<file path="src/rtl/fetch_unit_pkg.sv">
// Shared definitions for the RV32I instruction fetch stage.
// Holds the NOP encoding, reset PC default and buffer entry layout.
package fetch_unit_pkg;

  localparam logic [31:0] NOP_INSTR     = 32'h0000_0013;
  localparam logic [31:0] RESET_PC_DFLT = 32'h0000_0000;

  typedef struct packed {
    logic [31:0] pc;
    logic [31:0] instr;
  } fetch_entry_t;

endpackage

</file>
<file path="src/rtl/fetch_unit_sync_fifo.sv">
// Small synchronous FIFO with flush and occupancy count.
// Registered storage; data written this cycle is visible next cycle.
module sync_fifo #(
  parameter int unsigned WIDTH = 32,
  parameter int unsigned DEPTH = 2
) (
  input  logic                   i_clk,
  input  logic                   i_rst,
  input  logic                   i_flush,
  input  logic                   i_push,
  input  logic [WIDTH-1:0]       i_data,
  input  logic                   i_pop,
  output logic [WIDTH-1:0]       o_data,
  output logic [$clog2(DEPTH):0] o_count,
  output logic                   o_empty
);

  localparam int unsigned AW = $clog2(DEPTH);

  logic [WIDTH-1:0] r_mem [DEPTH];
  logic [AW-1:0]    r_wr;
  logic [AW-1:0]    r_rd;
  logic [AW:0]      r_cnt;
  logic             w_full;
  logic             w_push;
  logic             w_pop;

  assign w_full  = (r_cnt == (AW+1)'(DEPTH));
  assign o_empty = (r_cnt == '0);
  assign w_push  = i_push && !w_full;
  assign w_pop   = i_pop && !o_empty;
  assign o_data  = r_mem[r_rd];
  assign o_count = r_cnt;

  always_ff @(posedge i_clk) begin
    if (i_rst || i_flush) begin
      r_wr  <= '0;
      r_rd  <= '0;
      r_cnt <= '0;
    end else begin
      if (w_push) r_wr <= r_wr + 1'b1;
      if (w_pop)  r_rd <= r_rd + 1'b1;
      unique case ({w_push, w_pop})
        2'b10:   r_cnt <= r_cnt + 1'b1;
        2'b01:   r_cnt <= r_cnt - 1'b1;
        default: r_cnt <= r_cnt;
      endcase
    end
  end

  always_ff @(posedge i_clk) begin
    if (w_push) r_mem[r_wr] <= i_data;
  end

endmodule

</file>
<file path="src/rtl/fetch_unit.sv">
// RV32I fetch stage: owns the PC, credit-limited in-order imem reads.
// Buffers {pc, instr}; drops wrong-path responses after a redirect.
module fetch_unit
  import fetch_unit_pkg::*;
#(
  parameter int unsigned ADDR_WIDTH = 32,
  parameter logic [ADDR_WIDTH-1:0] RESET_PC =
    ADDR_WIDTH'(RESET_PC_DFLT),
  parameter int unsigned DEPTH = 2
) (
  input  logic                  clk_i,
  input  logic                  rst_i,
  output logic                  imem_req_o,
  output logic [ADDR_WIDTH-1:0] imem_addr_o,
  input  logic                  imem_gnt_i,
  input  logic                  imem_rvalid_i,
  input  logic [31:0]           imem_rdata_i,
  input  logic                  redirect_i,
  input  logic [ADDR_WIDTH-1:0] redirect_pc_i,
  input  logic                  stall_i,
  output logic                  instr_valid_o,
  output logic [31:0]           instr_o,
  output logic [ADDR_WIDTH-1:0] pc_o,
  output logic [ADDR_WIDTH-1:0] pc_plus4_o
);

  localparam int unsigned CW = $clog2(DEPTH) + 1;
  localparam int unsigned DW = CW + 4;
  localparam int unsigned EW = ADDR_WIDTH + 32;
  localparam logic [ADDR_WIDTH-1:0] PC_STEP = ADDR_WIDTH'(4);
  localparam logic [ADDR_WIDTH-1:0] PC_INIT =
    {RESET_PC[ADDR_WIDTH-1:2], 2'b00};

  logic [ADDR_WIDTH-1:0] r_pc;
  logic [DW-1:0]         r_drop;

  logic [CW-1:0]         w_pend_cnt;
  logic [CW-1:0]         w_buf_cnt;
  logic                  w_pend_empty;
  logic                  w_buf_empty;
  logic [ADDR_WIDTH-1:0] w_pend_pc;
  logic [EW-1:0]         w_head;
  logic [CW:0]           w_used;
  logic                  w_grant;
  logic                  w_resp;
  logic                  w_drop_hit;
  logic                  w_pop;
  logic [DW-1:0]         w_drop_sum;
  logic [DW-1:0]         w_drop_redir;
  logic [ADDR_WIDTH-1:0] w_target;
  logic                  w_unused;

  // Credit uses registered counts only; a pop this cycle frees nothing.
  assign w_used = {1'b0, w_pend_cnt} + {1'b0, w_buf_cnt};
  assign imem_req_o = !rst_i && !redirect_i &&
                      (w_used < (CW+1)'(DEPTH));
  assign imem_addr_o = r_pc;
  assign w_grant = imem_req_o && imem_gnt_i;

  assign w_drop_hit = imem_rvalid_i && (r_drop != '0);
  assign w_resp = imem_rvalid_i && !redirect_i &&
                  (r_drop == '0) && !w_pend_empty;
  assign w_pop = !w_buf_empty && !stall_i;

  // Everything still in flight at redirect is stale, minus this beat.
  assign w_drop_sum = r_drop + DW'(w_pend_cnt);
  assign w_drop_redir = (imem_rvalid_i && (w_drop_sum != '0)) ?
                        w_drop_sum - 1'b1 : w_drop_sum;
  assign w_target = {redirect_pc_i[ADDR_WIDTH-1:2], 2'b00};
  assign w_unused = ^redirect_pc_i[1:0];

  sync_fifo #(
    .WIDTH (ADDR_WIDTH),
    .DEPTH (DEPTH)
  ) u_pend (
    .i_clk   (clk_i),
    .i_rst   (rst_i),
    .i_flush (redirect_i),
    .i_push  (w_grant),
    .i_data  (r_pc),
    .i_pop   (w_resp),
    .o_data  (w_pend_pc),
    .o_count (w_pend_cnt),
    .o_empty (w_pend_empty)
  );

  sync_fifo #(
    .WIDTH (EW),
    .DEPTH (DEPTH)
  ) u_buf (
    .i_clk   (clk_i),
    .i_rst   (rst_i),
    .i_flush (redirect_i),
    .i_push  (w_resp),
    .i_data  ({w_pend_pc, imem_rdata_i}),
    .i_pop   (w_pop),
    .o_data  (w_head),
    .o_count (w_buf_cnt),
    .o_empty (w_buf_empty)
  );

  always_ff @(posedge clk_i) begin
    if (rst_i) begin
      r_pc   <= PC_INIT;
      r_drop <= '0;
    end else if (redirect_i) begin
      r_pc   <= w_target;
      r_drop <= w_drop_redir;
    end else begin
      if (w_grant)    r_pc   <= r_pc + PC_STEP;
      if (w_drop_hit) r_drop <= r_drop - 1'b1;
    end
  end

  always_ff @(posedge clk_i) begin
    if (!rst_i) begin
      assert (!(imem_rvalid_i && (r_drop == '0) && w_pend_empty));
    end
  end

  assign instr_valid_o = !w_buf_empty;
  assign instr_o = instr_valid_o ? w_head[31:0] : NOP_INSTR;
  assign pc_o = instr_valid_o ? w_head[EW-1:32] : r_pc;
  assign pc_plus4_o = pc_o + PC_STEP;

endmodule

</file>
<file path="config.mk">
export PLATFORM = ihp-sg13g2
export DESIGN_NAME = fetch_unit
export DESIGN_NICKNAME = d
export VERILOG_FILES = /design/src/rtl/fetch_unit_pkg.sv /design/src/rtl/fetch_unit_sync_fifo.sv /design/src/rtl/fetch_unit.sv
export SDC_FILE = /design/constraint.sdc
export NUM_CORES = 1
export LEC_CHECK = 0
export BUFFER_PORTS_ARGS = -buffer_cell sg13g2_buf_2
export CAP_MARGIN = 10
export CORE_MARGIN = 25
export CORE_UTILIZATION = 50
export DETAILED_ROUTE_END_ITERATION = 7
export GPL_ROUTABILITY_DRIVEN = 0
export PLACE_DENSITY = 0.87
export SYNTH_ARGS = -nofsm -noshare
export SYNTH_HDL_FRONTEND = slang
export SYNTH_SLANG_ARGS = --single-unit
</file>
<file path="constraint.sdc">
create_clock -name clk_i -period 1.9 [get_ports clk_i]
set_input_delay 0.38 -clock clk_i [delete_from_list [all_inputs] [get_ports clk_i]]
set_output_delay 0.38 -clock clk_i [all_outputs]
set_load 0.03 [all_outputs]
</file>
Yosys cells after proc, flatten, opt, wreduce, memory -nomap -nowiden:

Memory sizes are Yosys's and may differ from the RTL's. A register that Yosys moved wholly into a read port is not among the register bits.
Index checks and enable logic that the tools add are counted.
W data, S select, Z words.

* add/sub/neg operators: 14
* magnitude comparators: 1
* mux-type cells: 17
* equality and inequality tests: 6
* reductions and logical operators: 31

Operator list (number)
* $mux W32: 4
* $add A32 B3 Y32 const B: 2
* $mux W6: 3
* $logic_and A1 B1 Y1: 13
* $reduce_bool A6 Y1: 2
* $sub A6 B1 Y6 const B: 2
* $eq A2 B2 Y1 const B: 4
* $mux W1: 8
* $pmux W2 S2: 2
* $reduce_bool A2 Y1: 4
* $logic_not A1 Y1: 7
* $add A6 B2 Y6: 1
* $logic_not A6 Y1: 1
* $add A1 B1 Y1 const B: 4
* $add A2 B1 Y2 const B: 2
* $eq A2 B1 Y1 const B: 2
* $logic_not A2 Y1: 2
* $sub A2 B1 Y2 const B: 2
* $add A2 B2 Y3: 1
* $lt A3 B2 Y1 const B: 1
* $reduce_or A2 Y1: 1
* $logic_or A1 B1 Y1: 1

* logic and storage cells: 80
* output and inout bits: 130
* bits in writable memories: 192
* flip-flop bits (word level): 46
* input port bits: 70
* memories kept: 2

Memory list
* u_buf.r_mem: depth 2, bits a word 64, read ports 1, clocked after memory_dff 1, write ports 1, line fetch_unit_sync_fifo.sv:20 `logic [WIDTH-1:0] r_mem [DEPTH];`
* u_pend.r_mem: depth 2, bits a word 32, read ports 1, clocked after memory_dff 1, write ports 1, line fetch_unit_sync_fifo.sv:20

Depth between registers and ports, before layout:

* depth in word-level cells: 7
* gate-level depth with buffers: 13
* gate-level depth less buffers: 8

By module:

Synthesis repeated with hierarchy kept, for this count alone.

* cell total of the unflattened synthesis: 1101
* area total of the unflattened synthesis: 23102.4 um2

Modules (own cells, without submodules)
* sync_fifo (u_buf): cells an instance 376, area each 10891.8 um2, sequential area each 6515.5 um2, times used 1
* fetch_unit: cells an instance 523, area each 6640.3 um2, sequential area each 1763.6 um2, times used 1
* sync_fifo (u_pend): cells an instance 202, area each 5570.2 um2, sequential area each 3380.2 um2, times used 1

Worst setup path before layout:

OpenSTA, ideal clock, no wires.

* kind: reg2out
* start point: register u_buf.r_cnt[0] (netlist: u_buf.o_count[0])
* end point: output port pc_plus4_o[28]
* arrival: 1796 ps
* cell stages (with the launch flop): 13
* buffers on the path: 4
* slack: -276 ps
* data required time: 1520 ps
* path through: dfrbpq_1 > buf_2 > nor2_2 > inv_2 > buf_8 > buf_8 > mux2_1 > nand4_1 > nor4_2 > and3_1 > buf_2 > nand3_1 > xnor2_1

* longest elaborated chain between the ends: 3

Ends and longest elaborated chain
* from (decl): line fetch_unit_sync_fifo.sv:23 `logic [AW:0] r_cnt;`
* from (signal assigned): line fetch_unit_sync_fifo.sv:44 `2'b10: r_cnt <= r_cnt + 1'b1;`
* from (signal assigned): line fetch_unit_sync_fifo.sv:45 `2'b01: r_cnt <= r_cnt - 1'b1;`
* from (signal assigned): line fetch_unit_sync_fifo.sv:46 `default: r_cnt <= r_cnt;`
* $logic_not A2 Y1: line fetch_unit_sync_fifo.sv:29 `assign o_empty = (r_cnt == '0);`
* $mux W32: line fetch_unit.sv:123 `assign pc_o = instr_valid_o ? w_head[EW-1:32] : r_pc;`
* named net pc_o[8]: line fetch_unit.sv:23 `output logic [ADDR_WIDTH-1:0] pc_o,`
* $add A32 B3 Y32: line fetch_unit.sv:124 `assign pc_plus4_o = pc_o + PC_STEP;`
* to (decl): line fetch_unit.sv:24 `output logic [ADDR_WIDTH-1:0] pc_plus4_o`

The timed path passes the listed nets, and every way through them passes these cells.

Final worst setup path:

* start point: register u_buf.r_cnt[0] (netlist: u_buf.o_count[0])
* end point: output port pc_plus4_o[20]

* longest elaborated chain between the ends: 3

Ends and longest elaborated chain (line)
* $logic_not A2 Y1: fetch_unit_sync_fifo.sv:29
* $mux W32: fetch_unit.sv:123
* $add A32 B3 Y32: fetch_unit.sv:124

Every way passes these cells.

==> impl_results.md <==
* Core Region at around 44000 sq um
* CTS Buf Count at 38
* Insertion delay to the later sink of the worst-skew pair at 290 ps
* Worst Tran Pin Value at 471 ps
* Die width at ~260 microns
* Global Route Usage Sum at 0.0941
* Post-synth cell types at 37
* DR vias at approximately 10000
* Clock skew at roughly 7.6 ps
* Crit-path slowest cell: nand4_1
* Critical path peak fanout at 7
* Worst Setup End Kind: primary output
* Startpoint Class: flip-flop
* Hold slack at 265 ps
* Post-route clock period utilization at 1.22
* Largest net degree at the start of global routing at 9
* Register area at 11300 sq um
* Worst path max stage delay at approximately 210 ps
* Violated checks: negative setup slack
* Setup-failing EPs final at 26
* Final setup margin at -425 ps
* Most common cell after layout, fill and taps aside: tiehi
* Hold Buf Count CTS at 0
* Fraction of layout cells with a size suffix above 1 at 0.188
* Worst slack at placement at -133 ps
* Initial DRC count at between 600 and 700
* Top cell family by delay on the critical path: simple AND/OR/NAND/NOR gates
* Tapcells at 0
* CP required at 1520 ps
* Clock transition at path regs at roughly 30 ps
* Area delta synth->final at 26.5%
* Total grt overflow at 0
* RSZ-0062 raised after global routing: yes
* CTS Root Cell: buf_8
* Max-cap violation count at 0
* Setup TNS at -7560 ps
* Max transition margin at 0.812
* Gate Count Post-Synth at 1218
* P_leak at 1.19 uW
* Crit path cell chain: nor2_2 > inv_2 > buf_8 > buf_16 > mux2_1 > nand4_1 > nor2b_1 > buf_1 > and2_2 > nand3_1 > xnor2_1 > buf_2
* Final hold viol count at 0
* Vias in the first global route at around 10000
* Max-fanout violation count at 0
* Outcome: finished, violations left
* Fmax at 430 MHz
* Commonest cells after routing, fill and taps aside: tiehi (230), dfrbpq_1 (227), buf_2 (225)
* Cell Area, Synth at about 22000 sq um
* Final Critical Period at 2320 ps
* Vias/cell at slightly below 6
* Total power of the final layout at about 14000 uW
* Initial core utilization at 0.507
* Layout Nets at about 1800
* Crit path DAT at 1940 ps
* Fillcell total at 2001
* Max-slew violation count at 0
* Ports at 200
* Inserted Diodes at 0
* # H-tree levels at 3
* Final WL at 50600 microns
* Clock Sinks at 230
* Synthesized area per cell at 18.1 sq um
* Dpl cell area at 25900 sq um
* Area contributors post-synth: dfrbpq_1 (51%), mux2_1 (15%), a21oi_1 (5.3%)
* Initial antenna violation count at 0
* DIE HEIGHT at 260 microns
* CP Class: flip-flop to primary output
* Die area at 67700 sq um
* Post-synth top area share at 0.510
* First-pass GRT wire length at 74600 microns
* Clock Path Buffers at 3
* ANT nets after route at 0
* Rows at 55
* Post-route DRC at 0
* Pwr dens at 489 nW/um^2
* Peak supply drop at 12600 uV
* Design area at 27900 sq um
* PortBufs at between 150 and 200
* WL per Instance at 28.6 microns
* Buf/Inv on CP at 5
* Largest area contributor in the netlist: dfrbpq_1
* Worst hold-check path type: primary input to flip-flop
* 1st-pass router iterations at 5
* Multi-input logic area at 9430 sq um
* Placed wire-length estimate at 39100 microns
* CTS tree: done
* Register area share after synthesis at 0.510
* Register bit count reported by yosys at 230
* Yosys warnings at 1
==> registers in the layout (all words and copies together) (netlist names), named ones only <==
| name | count |
|---|---|
| u_buf.r_rd | 1 |
| u_buf.r_mem | 124 |
| u_pend.o_count | 2 |
| u_pend.r_wr | 1 |
| u_buf.o_count | 2 |
| u_pend.r_mem | 60 |
| r_drop | 6 |
| u_pend.r_rd | 1 |
| u_buf.r_wr | 1 |
| imem_addr_o | 30 |
==> per-layer routing <==
| metal | share of wire | vias up | global-route usage | routed length [microns] |
|---|---|---|---|---|
| Metal5 | 0 | - | 0 | 0 |
| Metal2 | 0.53 | 4747 | 0.240 | 26700 |
| Metal4 | 0.049 | 0 | 0.00341 | 2460 |
| Metal1 | - | 5210 | - | - |
| Metal3 | 0.42 | 383 | 0.143 | 21500 |
==> worst min-delay path: stages <==
cell and delay, ps:
buf_2 60, nand2_1 30, a21oi_1 50
==> Yosys cell counts <==
| cell type | count |
|---|---|
| a21o_1 | 4 |
| a21oi_1 | 130 |
| a21oi_2 | 1 |
| a221oi_1 | 10 |
| a22oi_1 | 10 |
| and2_1 | 17 |
| and3_1 | 10 |
| and4_1 | 5 |
| buf_1 | 63 |
| buf_16 | 1 |
| buf_2 | 29 |
| buf_4 | 18 |
| buf_8 | 11 |
| dfrbpq_1 | 230 |
| dlygate4sd2_1 | 2 |
| inv_1 | 19 |
| inv_2 | 1 |
| mux2_1 | 177 |
| mux2_2 | 3 |
| nand2_1 | 125 |
| nand2b_1 | 44 |
| nand3_1 | 29 |
| nand3b_1 | 2 |
| nand4_1 | 14 |
| nor2_1 | 78 |
| nor2_2 | 2 |
| nor2b_1 | 39 |
| nor3_1 | 12 |
| nor4_1 | 7 |
| nor4_2 | 2 |
| o21ai_1 | 70 |
| or2_1 | 9 |
| or4_1 | 3 |
| tiehi | 1 |
| tielo | 1 |
| xnor2_1 | 32 |
| xor2_1 | 7 |
==> worst paths after layout <==
check | start | to | slack (ps) | depth (start not counted)
max reg2reg | r_drop[3]$_SDFFE_PP0P_ | u_buf.r_mem[0][25]$_DFFE_PP_ | 100 | 8
min reg2reg | u_buf.r_mem[1][34]$_DFFE_PP_ | u_buf.r_mem[1][34]$_DFFE_PP_ | 280 | 2
min | redirect_pc_i[31] | imem_addr_o[31]$_SDFFE_PP0P_ | 260 | 3
max | u_buf.o_count[0]$_SDFFE_PP0P_ | pc_plus4_o[20] | -420 | 12
==> logic make-up (layout without fill, tap and decap cells) <==
family / after synthesis / count (layout) / share of synthesized area
AOI/OAI and AO/OA: 225 / 225 / 0.0966
xor gates and xnor gates: 39 / 39 / 0.0256
buffers and inverters: 144 / 464 / 0.0646
DFF: 230 / 230 / 0.510
muxes: 180 / 180 / 0.148
other: 2 / 236 / 0.000658
and+or+nand+nor: 398 / 398 / 0.154
==> where the power goes <==
part | switching, uW | internal (uW) | total, uW
logic | 883 | 751 | 1630
clock network | 1460 | 2790 | 4260
registers | 275 | 7500 | 7770
total | 2620 | 11000 | 13700
==> metrics by stage <==
step,instances,util
finish,1772,0.642
global route,1772,0.642
CTS,1760,0.636
detailed placement,1713,0.595
global placement,1713,0.595
floorplan,1452,-
==> layout make-up <==
cell class	count	area share
tie cells	236	0.0614
inverters	20	0.00396
clock inverters	1	0.000260
clock buffers	41	0.0596
multi-input cells	842	0.338
flip-flops and latches	230	0.404
repair buffers	402	0.133
==> what timing repair did <==
item / 4_1_cts / 5_1_grt
pin swaps: 8 / 16
setup buffers: 7 / 16
resized for setup: 31 / 33
setup endpoints to repair: 53 / 57
Note: power is estimated with default switching activity, not from simulation.
